[config.mk]
export PLATFORM = ihp-sg13g2
export DESIGN_NAME = fir_tap_sequencer
export DESIGN_NICKNAME = d
export VERILOG_FILES = /design/src/rtl/fir_tap_sequencer.sv
export SDC_FILE = /design/constraint.sdc
export NUM_CORES = 1
export LEC_CHECK = 0
export BUFFER_PORTS_ARGS = -buffer_cell sg13g2_buf_2
export CORE_UTILIZATION = 42
export CTS_CLUSTER_SIZE = 8
export DETAILED_ROUTE_END_ITERATION = 16
export GPL_TIMING_DRIVEN = 0
export PLACE_DENSITY = 0.73
export SLEW_MARGIN = 10
export SYNTH_ARGS = -nofsm -noshare
export SYNTH_HDL_FRONTEND = slang
export SYNTH_SLANG_ARGS = --single-unit
[constraint.sdc]
create_clock -name clk -period 3 [get_ports clk]
set_input_delay 0 -clock clk [delete_from_list [all_inputs] [get_ports clk]]
set_output_delay 0 -clock clk [all_outputs]
set_load 0.02 [all_outputs]
[src/rtl/fir_tap_sequencer.sv]
// -----------------------------------------------------------------------------
// fir_tap_sequencer
//
// Tap/channel sequencer for the FIR datapath. One round is requested with a
// start pulse, walks tap_index over 0..taps-1 for every TDM channel in turn,
// and ends with a one-cycle done pulse. The outputs address the coefficient
// ROM and the sample delay line, clear the MAC (phase_min) and dump the
// accumulator (phase_max).
//
// Optional feature macro: FIR_TAP_SEQ_SYMMETRIC_FOLD_EN
//   When defined, each channel sweeps only ceil(taps/2) taps for folded
//   pre-adder FIRs, mirror_index gives the partner tap and center_tap flags
//   the unpaired middle tap of an odd-length filter. When undefined the full
//   sweep is used and mirror_index/center_tap are tied to 0.
//
// Ports:
//   clk            system clock, rising edge
//   rst            synchronous active-low reset
//   clk_enable     advance qualifier; all state holds while low
//   start          request one round (sampled when clk_enable=1)
//   num_taps       taps per channel, latched on an accepted start
//   busy           round in progress
//   done           one-cycle pulse after the final tap
//   cfg_err        one-cycle pulse when a start carries an illegal num_taps
//   tap_valid      busy & clk_enable
//   tap_index      current tap
//   channel_index  current channel
//   phase_min      first tap of a channel sweep
//   phase_max      last tap of a channel sweep
//   last_tap       last tap of the last channel
//   mirror_index   folded partner tap
//   center_tap     unpaired middle tap flag
// -----------------------------------------------------------------------------
module fir_tap_sequencer #(
  parameter int MAX_TAPS     = 64,
  parameter int NUM_CHANNELS = 1,
  parameter int TAP_BITS     = (MAX_TAPS > 1) ? $clog2(MAX_TAPS) : 1,
  parameter int CH_BITS      = (NUM_CHANNELS > 1) ? $clog2(NUM_CHANNELS) : 1
) (
  input  logic                clk,
  input  logic                rst,
  input  logic                clk_enable,
  input  logic                start,
  input  logic [TAP_BITS:0]   num_taps,
  output logic                busy,
  output logic                done,
  output logic                cfg_err,
  output logic                tap_valid,
  output logic [TAP_BITS-1:0] tap_index,
  output logic [CH_BITS-1:0]  channel_index,
  output logic                phase_min,
  output logic                phase_max,
  output logic                last_tap,
  output logic [TAP_BITS-1:0] mirror_index,
  output logic                center_tap
);

  typedef enum logic [1:0] {
    IDLE = 2'd0,
    RUN  = 2'd1,
    DONE = 2'd2
  } state_t;

  localparam logic [TAP_BITS:0]   MAX_TAPS_W = (TAP_BITS + 1)'(MAX_TAPS);
  localparam logic [TAP_BITS:0]   ONE_W      = (TAP_BITS + 1)'(1);
  localparam logic [CH_BITS-1:0]  LAST_CH    = CH_BITS'(NUM_CHANNELS - 1);

  state_t                state_q, state_d;
  logic [TAP_BITS-1:0]   tap_q, tap_d;
  logic [CH_BITS-1:0]    ch_q, ch_d;
  logic [TAP_BITS:0]     taps_q, taps_d;
  logic                  cfg_err_q, cfg_err_d;

  logic [TAP_BITS:0]     tap_ext;
  logic [TAP_BITS:0]     sweep_len;
  logic                  tap_at_end;
  logic                  ch_last;
  logic                  num_taps_ok;

  assign tap_ext = {1'b0, tap_q};

`ifdef FIR_TAP_SEQ_SYMMETRIC_FOLD_EN
  // Only the first half (rounded up) of the taps is walked; the pre-adder
  // supplies the mirrored sample.
  logic [TAP_BITS:0] mirror_full;

  assign sweep_len    = (taps_q + ONE_W) >> 1;
  assign mirror_full  = taps_q - ONE_W - tap_ext;
  assign mirror_index = mirror_full[TAP_BITS-1:0];
  assign center_tap   = taps_q[0] && (tap_ext == ((taps_q - ONE_W) >> 1));
`else
  assign sweep_len    = taps_q;
  assign mirror_index = '0;
  assign center_tap   = 1'b0;
`endif

  // taps_q is never 0 (reset value and every latched value are legal), so
  // sweep_len - 1 cannot underflow.
  assign tap_at_end  = (tap_ext == (sweep_len - ONE_W));
  assign ch_last     = (ch_q == LAST_CH);
  assign num_taps_ok = (num_taps != '0) && (num_taps <= MAX_TAPS_W);

  // Next-state logic. With clk_enable low every *_d equals its *_q, so the
  // whole block holds.
  always_comb begin
    // NOTE: every signal gets a default before the case so no path leaves
    // one unassigned; that is what keeps this block free of latches.
    state_d   = state_q;
    tap_d     = tap_q;
    ch_d      = ch_q;
    taps_d    = taps_q;
    cfg_err_d = cfg_err_q;

    if (clk_enable) begin
      cfg_err_d = 1'b0;
      unique case (state_q)
        // DONE behaves exactly like IDLE for a new start, giving
        // back-to-back rounds with a single bubble cycle.
        IDLE, DONE: begin
          state_d = IDLE;
          if (start) begin
            if (num_taps_ok) begin
              taps_d  = num_taps;
              tap_d   = '0;
              ch_d    = '0;
              state_d = RUN;
            end else begin
              cfg_err_d = 1'b1;
            end
          end
        end
        RUN: begin
          if (tap_at_end) begin
            tap_d = '0;
            ch_d  = ch_last ? '0 : ch_q + CH_BITS'(1);
            if (ch_last) begin
              state_d = DONE;
            end
          end else begin
            tap_d = tap_q + TAP_BITS'(1);
          end
        end
        default: state_d = IDLE;
      endcase
    end
  end

  // NOTE: the reset is sampled inside the clocked block, so it is
  // synchronous; every register here is plain control state and is reset.
  always_ff @(posedge clk) begin
    if (!rst) begin
      // NOTE: sequential state uses non-blocking assignments so all
      // registers update together from the values before the edge.
      state_q   <= IDLE;
      tap_q     <= '0;
      ch_q      <= '0;
      taps_q    <= MAX_TAPS_W;
      cfg_err_q <= 1'b0;
    end else begin
      state_q   <= state_d;
      tap_q     <= tap_d;
      ch_q      <= ch_d;
      taps_q    <= taps_d;
      cfg_err_q <= cfg_err_d;
    end
  end

  assign busy          = (state_q == RUN);
  assign tap_valid     = busy && clk_enable;
  assign done          = (state_q == DONE) && clk_enable;
  assign cfg_err       = cfg_err_q && clk_enable;
  assign tap_index     = tap_q;
  assign channel_index = ch_q;
  assign phase_min     = tap_valid && (tap_q == '0);
  assign phase_max     = tap_valid && tap_at_end;
  assign last_tap      = phase_max && ch_last;

endmodule

# After elaboration in Yosys (flattened, before gate mapping)

Index checks and enable logic that the tools add are counted.

Shifts and indexed selects: 0
Add/subtract/negate cells: 3
Mux-type cells: 17
Divide/modulo/power cells: 0
Bitwise logic cells: 1
Order comparisons: 1
Eq/ne operators: 7
$mul: 0
Reductions and logical operators: 16

Operators by type and width:

| kind                  | count |
|---|---|
| $mux W6               | 3 |
| $pmux W6 S2           | 1 |
| $mux W1               | 9 |
| $reduce_and A4 Y1     | 2 |
| $eq A6 B7 Y1          | 1 |
| $le A7 B7 Y1 const B  | 1 |
| $logic_and A1 B1 Y1   | 7 |
| $reduce_bool A7 Y1    | 1 |
| $sub A7 B1 Y7 const B | 1 |
| $add A6 B1 Y6 const B | 1 |
| $logic_not A6 Y1      | 1 |
| $ne A2 B2 Y1 const B  | 3 |
| $reduce_and A5 Y1     | 1 |
| $mux W2               | 2 |
| $pmux W2 S2           | 1 |
| $reduce_and A3 Y1     | 1 |
| $eq A2 B1 Y1 const B  | 1 |
| $eq A2 B2 Y1 const B  | 1 |
| $logic_not A2 Y1      | 1 |
| $ne A2 B1 Y1 const B  | 1 |
| $pmux W1 S2           | 1 |
| $reduce_bool A2 Y1    | 1 |
| $reduce_or A2 Y1      | 1 |
| $add A1 B1 Y1 const B | 1 |
| $not A1 Y1            | 1 |

Memories: 0
Bits in read-only memories: 0
Output and inout bits: 21
Bits in registers: 17
Latch bits: 0
RAM bits: 0

# Longest topological paths before layout

Gate-level depths: netlist of run 1.

Word-level depth: 5
Mapped depth: 7
Depth with buffers taken out: 6

# Worst setup path after synthesis of run 1

No wires, ideal clock.

Path type: register -> register
Start: register tap_q[1] (netlist: tap_index[1])
End: register tap_q[1] (netlist: tap_index[1])
Arrival time: 1135 ps
Path slack: 1738 ps
Buffers on the path: 0
Stages on the path, launching flop included: 7
Required time: 2873 ps
Clock period less this slack: 1262 ps
Cell sequence: dfrbpq_1 nor2b_1 or3_2 a221oi_1 nand3b_1 o21ai_1 nor2_1

Word-level cells in the longest chain between the ends: 3
Elaborated cells between the ends (all ways): 4

RTL lines:

| item                                                 | line    | text |
|---|---|---|
| from (decl)                                          | 69      | `logic [TAP_BITS-1:0] tap_q, tap_d;` |
| from (signal assigned)                               | 161     | `tap_q <= tap_d;` |
| $add A6 B1 Y6 / $eq A6 B7 Y1 (equally long branches) | 140, 99 |  |
| $mux W6 *                                            | 133     | `if (tap_at_end) begin` |
| $pmux W6 S2 *                                        | 116     | `unique case (state_q)` |

Every way passes the cells marked *; elsewhere a longest branch is shown, timed or not.
A chain may end at the register's enable or synchronous reset.

# Final worst setup path of run 1

Start: register tap_q[1] (netlist: tap_index[1])
End: register tap_q[2] (netlist: tap_index[2])

The elaborated chain is that of the path after synthesis.

==> flow_summary.json, run 1 <==
{
  "clock-root-buffer": "buf_2",
  "slew_headroom_pct": 88.6,
  "clk_latency_ps": 190,
  "num_rows": 17,
  "drc": 0,
  "synth-seq-cells": 16,
  "fill_cells": 262,
  "tightest_slew_ps": 285,
  "cts_inserted_buffers": 5,
  "crit_fanout": 8,
  "antenna_cells": 0,
  "nets": 208,
  "hold_viol": 0,
  "tns_ps": 0,
  "r2r_slack_ps": 1460,
  "ys_seq_area_share_pct": 40.6,
  "vdd_drop_max_v": 0.00129,
  "design_area_mm2": 0.00246,
  "cts_setup_buffers": 0,
  "final_util_pct": 56.9,
  "synth_ff_type": "dfrbpq_1",
  "hold_path.class": "in2reg",
  "clk_pin_slew_ps": 50,
  "die_h_um": 103,
  "cts_buffer_depth": 2,
  "drv_fanout": 0,
  "grt_antenna_before_repair": 0,
  "netlist-cell-type-count": 28,
  "metal3WireLength_um": 1580,
  "track_usage_pct": 5.36,
  "io_pins": 32,
  "maxCapViolations": 0,
  "drtAntennaViolNets": 0,
  "htreeDepth": 2,
  "avgSynthCellArea_um2": 14.2,
  "cp.required_ps": 3060,
  "synth_warnings": 1,
  "cp.arrival_ps": 1600,
  "cp-end-kind": "flip-flop",
  "initial_core_util_pct": 44.7,
  "wl_metal2_um": 2070,
  "grt_max_degree": 9,
  "wirelength_um": 3700,
  "overflow": 0,
  "cts_tree": "done",
  "cts.sinks": 16,
  "p_leak_uw": 0.124,
  "fin_worst_skew_ps": 4.53,
  "min_path_cells": 3,
  "wl_metal4_um": 55,
  "fin_crit_ps": 1540,
  "fp.dieArea_mm2": 0.0106,
  "cts_hold_buf": 5,
  "crit_type": "reg2reg",
  "drv_slew": 0,
  "grt_pass1_vias": 1017,
  "synthCells": 136,
  "cp-start-kind": "flip-flop",
  "r2r_cells": 7,
  "drive_gt1_share_pct": 16.4,
  "fmax_mhz": 650,
  "routed-via-count": 986,
  "cts.repair.resized": 0,
  "globalplace.congestion": 0.507,
  "status": "complete, no violations",
  "routedWlPerCell_um": 19.0,
  "fp.dieW_um": 103,
  "syn_to_final_growth_pct": 27.1,
  "routed_via_density": 5.06,
  "place_area_mm2": 0.00233,
  "grt_pass1_wl_um": 6110,
  "nWellTaps": 0,
  "core-area_mm2": 0.00432,
  "pwr_density_cell_mw_per_mm2": 178,
  "drt_iter0_drc": 58,
  "post-dp-hpwl_um": 3000,
  "port_buffers": 23,
  "first_pass_iters": 4,
  "final.period_utilization_pct": 51.3,
  "syn_area_mm2": 0.00193,
  "rsz0062_at_grt": "false",
  "setup_violations": 0
}
[cell usage after synthesis, drive strengths merged (2+ instances only)]
library cell	n	share of area [%]
a221oi	3	2.3
a21oi	10	4.7
mux2	2	1.9
xnor2	7	5.3
nor2	15	5.6
o21ai	7	3.3
or2	3	1.4
nand3b	5	3.3
nor4	3	2.3
xor2	3	2.3
nand2	7	2.6
buf	11	4.3
dfrbpq	16	41
nand2b	8	3.8
and2	7	3.3
nor2b	11	5.2
nand4	3	1.7
inv	7	2.0
[state kept, by name (all words and copies together), names as in the netlist]
signal / flops
sweep_len: 7
cfg_err_q: 1
state_q: 2
tap_index: 6
[where the power goes]
part / total (uW) / internal [uW] / switching, uW
combinational: 57.2 / 26.7 / 30.5
clock: 81.6 / 33.0 / 48.5
sequential: 298 / 294 / 4.39
[worst max-delay path, cell delays in order (launching register included)]
cell and delay [ps]:
dfrbpq_1 180, buf_1 140, nor2b_1 110, or3_2 170, a221oi_1 150, nand3b_1 240
o21ai_1 320, nor2_1 100
[area by class of cell]
type | instances | area [um2] | area share, %
plain buffers | 11 | 83.5 | 3.40
clock buffers | 5 | 45.4 | 1.85
inverters | 7 | 38.1 | 1.55
multi-input cells | 100 | 1010 | 41.2
flip-flops and latches | 16 | 784 | 31.9
tie cells | 24 | 174 | 7.09
repair buffers | 32 | 319 | 13.0
[path summary, 6_finish.rpt]
path	endpoint	start
worst min-delay path	sweep_len[6]$_SDFFE_PN1P_	num_taps[6]
worst max register to register	tap_index[2]$_SDFFE_PN0P_	tap_index[1]$_SDFFE_PN0P_
worst min register to register	sweep_len[4]$_SDFFE_PN0P_	sweep_len[4]$_SDFFE_PN0P_
worst max-delay path	tap_index[2]$_SDFFE_PN0P_	tap_index[1]$_SDFFE_PN0P_
[cell families (layout without fill, tap and decap cells)]
kind of cell	Yosys count	count (layout)	synth area share, %
XOR/XNOR	10	10	7.51
AND/OR/NAND/NOR	66	66	31.5
buffers and inverters	18	55	6.29
AO/OA/AOI/OAI	22	22	11.5
other	2	24	0.751
flip-flops	16	16	40.6
multiplexers	2	2	1.88
[through the flow]
step                      setup WS [ps]  cells  hold WS [ps]  total power, uW
after CTS                          1440    195          13.8              440
final                              1460    195          19.5              437
after global placement             1560    181           176              351
after detailed placement           1440    185           180              355
after global routing               1320    195          17.9              457
after floorplan                    1740    158          65.4              338
[placed cells by master, fill, tap and decap left out, drive strengths merged]
master       instances
nor4                 3
xnor2                7
nand3b               5
nor3                 1
o21ai                7
inv                  7
mux2                 2
xor2                 3
nor2                15
dlygate4sd3          5
a21o                 1
a21oi               10
or4                  1
or3                  1
tiehi               16
nand2                7
dfrbpq              16
nand3                1
nand4                3
tielo                8
or2                  3
a22oi                1
and2                 7
a221oi               3
buf                 43
nor2b               11
nand2b               8
[routing by layer]
layer / vias to the layer above / track usage (%) / part of all wire, %
Metal4: 0 / 0 / 1.5
Metal1: 552 / - / -
Metal2: 423 / 14.3 / 56
Metal3: 11 / 7.98 / 43
Metal5: - / 0 / 0
No activity file was read; power rests on OpenSTA's default activity.
==> inputs of run 2 (changes only) <==
- PLACE_DENSITY: 0.73 -> 0.75
- clock period: 3 -> 1.3 ns (I/O delays scaled with it)
==> run 2 against run 1 <==
Net effect:
- the flow now finishes with violations (setup timing)
- design area grew 8.1%
- sequential share of layout area shrank 2.0 points
- final cell count grew 7.2%
- sequential power grew 130%
- critical path depth grew 2
- largest cell class unchanged
==> flow_summary.json, run 2 (synthesis results as in run 1) <==
{
  "status": "complete, but fails checks",
  "violations": "setup timing",
  "final_common_cell": "buf_2",
  "r2r_slack_ps": -8,
  "nWellTaps": 0,
  "rr_startpoint": "sweep_len[1]$_SDFFE_PN0P_",
  "nets": 222,
  "crit_chain": "nor4_2 -> buf_2 -> xnor2_1 -> a221oi_1 -> nand3b_1 -> buf_1 -> o21ai_1 -> buf_4 -> nor2_2",
  "hold_ws_ps": 19.4,
  "pre_cts_ws_ps": -229,
  "grt_pass1_wl_um": 6340,
  "grt_pass1_vias": 1012,
  "die_h_um": 103,
  "largest_reg_flops": 7,
  "fin_worst_skew_ps": 5.71,
  "place_area_mm2": 0.00233,
  "routedWlPerCell_um": 20.1,
  "grt_antenna_before_repair": 0,
  "crit_path_top_delay_cell": "dfrbpq_2",
  "routed_via_density": 5.19,
  "track_usage_pct": 5.69,
  "hold_path.class": "in2reg",
  "r2r_cells": 9,
  "globalplace.congestion": 0.491,
  "min_path_cells": 3,
  "antenna_cells": 0,
  "p_leak_uw": 0.118,
  "htreeDepth": 2,
  "port_buffers": 23,
  "whs_endpoint": "sweep_len[6]$_SDFFE_PN1P_",
  "cts_inserted_buffers": 5,
  "setup_violations": 3,
  "cp.required_ps": 1380,
  "rsz0062_at_grt": "true",
  "clk_latency_ps": 190,
  "io_pins": 32,
  "maxCapViolations": 0,
  "cp-end-kind": "flip-flop",
  "cp.depth": 9,
  "cp.arrival_ps": 1390,
  "routed-via-count": 1085,
  "hold_start": "num_taps[6]",
  "crit_buf_inv": 3,
  "drv_fanout": 0,
  "fmax_mhz": 765,
  "r2r-end": "tap_index[2]$_SDFFE_PN0P_",
  "cp-start-kind": "flip-flop",
  "fp.dieW_um": 103,
  "slew_headroom_pct": 92.5,
  "syn_to_final_growth_pct": 37.4,
  "crit_fanout": 5,
  "drv_slew": 0,
  "hold_viol": 0,
  "crit_type": "reg2reg",
  "fin_crit_ps": 1310,
  "vdd_drop_max_v": 0.00280,
  "cts_buffer_depth": 2,
  "tightest_slew_ps": 189,
  "fp.dieArea_mm2": 0.0106,
  "clock-root-buffer": "buf_2",
  "cts_tree": "done",
  "initial_core_util_pct": 44.7,
  "first_pass_iters": 4,
  "drtAntennaViolNets": 0,
  "pwr_density_cell_mw_per_mm2": 389,
  "final.period_utilization_pct": 101,
  "slowest_delay_ps": 210,
  "layout_setup_ws_ps": -7.60,
  "design_area_mm2": 0.00265,
  "core-area_mm2": 0.00432,
  "drt_iter0_drc": 107,
  "num_rows": 17,
  "overflow": 0,
  "cp_top_family": "buffers and inverters",
  "mostFrequentLayoutCells": "buf_2 (32), buf_1 (21), tiehi (16)",
  "grt_max_degree": 9,
  "wirelength_um": 4200,
  "drive_gt1_share_pct": 24.4,
  "cts.sinks": 16,
  "clk_pin_slew_ps": 60,
  "drc": 0,
  "post-dp-hpwl_um": 3190
}
-- run 2: cell count changes in the layout (fill, tap and decap cells not counted) --
cell      previous run  this run
buf_1               13        21
buf_2               30        32
buf_4                0         1
buf_8                0         3
dfrbpq_1            16        10
dfrbpq_2             0         6
nor2_1              15         9
nor2_2               0         6
nor2b_1             11        10
nor2b_2              0         1
-- run 2: final cells by class --
type / instances / area [um2]
tie cells: 24 / 174
repair buffers: 46 / 479
inverters: 7 / 38.1
clock buffers: 5 / 45.4
multi-input cells: 100 / 1040
plain buffers: 11 / 85.3
flip-flops and latches: 16 / 795
fillers: 240 / 1660
-- run 2: worst max path at each step --
| stage | startpoint | endpoint | slack, ps |
|---|---|---|---|
| final | sweep_len[1]$_SDFFE_PN0P_ | tap_index[2]$_SDFFE_PN0P_ | -8 |
| after global routing | sweep_len[1]$_SDFFE_PN0P_ | phase_max | -120 |
| after CTS | sweep_len[3]$_SDFFE_PN0P_ | phase_max | -20 |
| after detailed placement | tap_index[0]$_SDFFE_PN0P_ | tap_index[4]$_SDFFE_PN0P_ | -230 |
| after global placement | sweep_len[1]$_SDFFE_PN0P_ | tap_index[4]$_SDFFE_PN0P_ | -130 |
| after floorplan | tap_index[1]$_SDFFE_PN0P_ | tap_index[1]$_SDFFE_PN0P_ | 40 |
-- run 2: per-layer routing --
metal | part of all wire [%] | wire, um | track usage, %
Metal5 | 0 | 0 | 0
Metal3 | 36 | 1510 | 7.30
Metal4 | 5.1 | 214 | 0
Metal2 | 59 | 2470 | 16.8
-- run 2: repair_timing --
item / 4_1_cts / 5_1_grt
setup buffers: 5 / 9
pin swaps: 4 / 12
resized for setup: 7 / 15
endpoints found under the setup margin: 13 / 14
hold endpoints to repair: 7 / 0
hold buffers: 5 / 0
-- run 2: worst reg2reg max path, delay by kind of cell (launching register included) --
kind,cells,stage delay (ps)
flip-flops,1,210
AO/OA/AOI/OAI,2,180
buffers and inverters,3,380
XOR/XNOR,1,80
AND/OR/NAND/NOR,3,350
-- run 2: power by group --
group          switching, uW  total (uW)  internal [uW]
sequential              10.6         690            680
clock                    116         193           76.2
combinational           76.6         150           73.0
total                    204        1030            829
-- run 2: metrics by stage --
stage / setup TNS (ps) / utilization [%] / cells / power [uW]
floorplan: 0 / - / 158 / 780
global placement: -607 / 53.3 / 181 / 811
detailed placement: -1320 / 53.9 / 185 / 819
CTS: -18.5 / 58.5 / 200 / 1020
global route: -895 / 61.5 / 209 / 1070
finish: -13.0 / 61.5 / 209 / 1030
==> inputs of run 3 (changes only) <==
- MAX_ROUTING_LAYER: default -> Metal4
==> run 3 against run 2 <==
Net effect:
- via count hardly changed
- global-route usage rose by 2.2 points
- register-to-register slack barely moved
- the run still ends with setup timing unresolved
- die area did not move
- worst setup slack improved by 1.8 ps
- core utilization did not move
- sequential share of layout area unchanged
- wire length decreased by 0.50%
- hold slack better by 1.6 ps
==> flow_summary.json, run 3 (synthesis results as in run 1) <==
{
  "nets": 222,
  "globalplace.congestion": 0.608,
  "cp-start-kind": "flip-flop",
  "cts_inserted_buffers": 5,
  "min_path_cells": 3,
  "final.period_utilization_pct": 100,
  "cp.required_ps": 1380,
  "core-area_mm2": 0.00432,
  "vdd_drop_max_v": 0.00280,
  "pre_cts_ws_ps": -229,
  "whs_endpoint": "sweep_len[6]$_SDFFE_PN1P_",
  "drv_slew": 0,
  "htreeDepth": 2,
  "cts_tree": "done",
  "multi_input_area_mm2": 0.00104,
  "slew_headroom_pct": 92.5,
  "drive_gt1_share_pct": 24.4,
  "grt_pass1_wl_um": 6340,
  "fmax_mhz": 766,
  "tightest_slew_ps": 189,
  "initial_core_util_pct": 44.7,
  "crit_fanout": 8,
  "pwr_density_cell_mw_per_mm2": 389,
  "fill_cells": 240,
  "fin_crit_ps": 1310,
  "fp.dieArea_mm2": 0.0106,
  "cp-end-kind": "flip-flop",
  "rsz0062_at_grt": "true",
  "r2r_slack_ps": -6,
  "r2r-end": "tap_index[2]$_SDFFE_PN0P_",
  "track_usage_pct": 7.93,
  "cts_buffer_depth": 2,
  "status": "complete, but fails checks",
  "hold_start": "num_taps[6]",
  "design_area_mm2": 0.00265,
  "crit_type": "reg2reg",
  "drt_iter0_drc": 110,
  "maxCapViolations": 0,
  "grt_pass1_vias": 1022,
  "p_leak_uw": 0.118,
  "wirelength_um": 4170,
  "routed_via_density": 5.20,
  "antenna_cells": 0,
  "die_h_um": 103,
  "r2r_cells": 9,
  "cp.arrival_ps": 1380,
  "clk_pin_slew_ps": 60,
  "grt_antenna_before_repair": 0,
  "final_common_cell": "buf_2",
  "crit_start": "tap_index[1]$_SDFFE_PN0P_",
  "clock-root-buffer": "buf_2",
  "clk_latency_ps": 190,
  "routed-via-count": 1086,
  "nWellTaps": 0,
  "fp.dieW_um": 103,
  "routedWlPerCell_um": 20.0,
  "layout_setup_ws_ps": -5.79,
  "grt_max_degree": 9,
  "ff_latch_area_um2": 795,
  "first_pass_iters": 4,
  "setup_violations": 3,
  "hold_ws_ps": 21.1,
  "num_rows": 17,
  "place_area_mm2": 0.00233,
  "port_buffers": 23,
  "tns_ps": -9.51,
  "rr_startpoint": "tap_index[1]$_SDFFE_PN0P_",
  "overflow": 0,
  "drc": 0,
  "drv_fanout": 0,
  "post-dp-hpwl_um": 3190,
  "cts.sinks": 16,
  "fin_worst_skew_ps": 5.46,
  "mostFrequentLayoutCells": "buf_2 (32), buf_1 (21), tiehi (16)",
  "violations": "setup timing",
  "largest_reg_flops": 7,
  "power_uw": 1030,
  "hold_viol": 0,
  "syn_to_final_growth_pct": 37.4,
  "io_pins": 32,
  "drtAntennaViolNets": 0,
  "hold_path.class": "in2reg"
}
## run 3: cell counts in the layout (fill, tap and decap cells not counted)
Identical to the previous run, type by type.
## run 3: through the flow
| step | utilization, % | std cells |
|---|---|---|
| 2_1_floorplan | - | 158 |
| 3_3_place_gp | 53.3 | 181 |
| 3_5_place_dp | 53.9 | 185 |
| 4_1_cts | 58.5 | 200 |
| 5_1_grt | 61.5 | 209 |
| 6_report | 61.5 | 209 |
## run 3: repair_timing
| item | in CTS | in global routing |
|---|---|---|
| hold endpoints to repair | 7 | 0 |
| gates resized for setup | 7 | 15 |
| hold buffers | 5 | 0 |
| setup buffers | 5 | 9 |
| endpoints found under the setup margin | 13 | 14 |
| pin swaps | 4 | 12 |
## run 3: final cells by class
type | instances | share of cell area [%]
clock buffer | 5 | 1.71
tie | 24 | 6.56
multi-input combinational | 100 | 39.1
sequential | 16 | 29.9
timing repair buffer | 46 | 18.0
buffer | 11 | 3.21
inverter | 7 | 1.44
## run 3: worst max-delay path by stage
| stage | end | slack, ps | depth (start not counted) |
|---|---|---|---|
| 6_report | tap_index[2]$_SDFFE_PN0P_ | -6 | 9 |
| 5_1_grt | phase_max | -120 | 8 |
| 4_1_cts | phase_max | -20 | 7 |
| 3_5_place_dp | tap_index[4]$_SDFFE_PN0P_ | -230 | 7 |
| 3_3_place_gp | tap_index[4]$_SDFFE_PN0P_ | -130 | 6 |
| 2_1_floorplan | tap_index[1]$_SDFFE_PN0P_ | 40 | 6 |
## run 3: routing by layer
metal,routed length (um),up-vias,track usage [%]
Metal1,-,581,-
Metal5,0,-,-
Metal4,222,0,0
Metal2,2440,459,16.6
Metal3,1510,46,7.40
## run 3: worst max-delay path: stages, from the launching register on
cell	delay [ps]
dfrbpq_2	200
buf_8	80
nor2b_2	80
or3_2	160
a221oi_1	140
nand3b_1	170
buf_1	110
o21ai_1	90
buf_4	140
nor2_2	40
## run 3: power by group
group / internal, uW / switching, uW / total, uW
clock network: 76.2 / 116 / 192
logic: 73.0 / 76.3 / 149
registers: 680 / 10.6 / 690
total: 829 / 202 / 1030
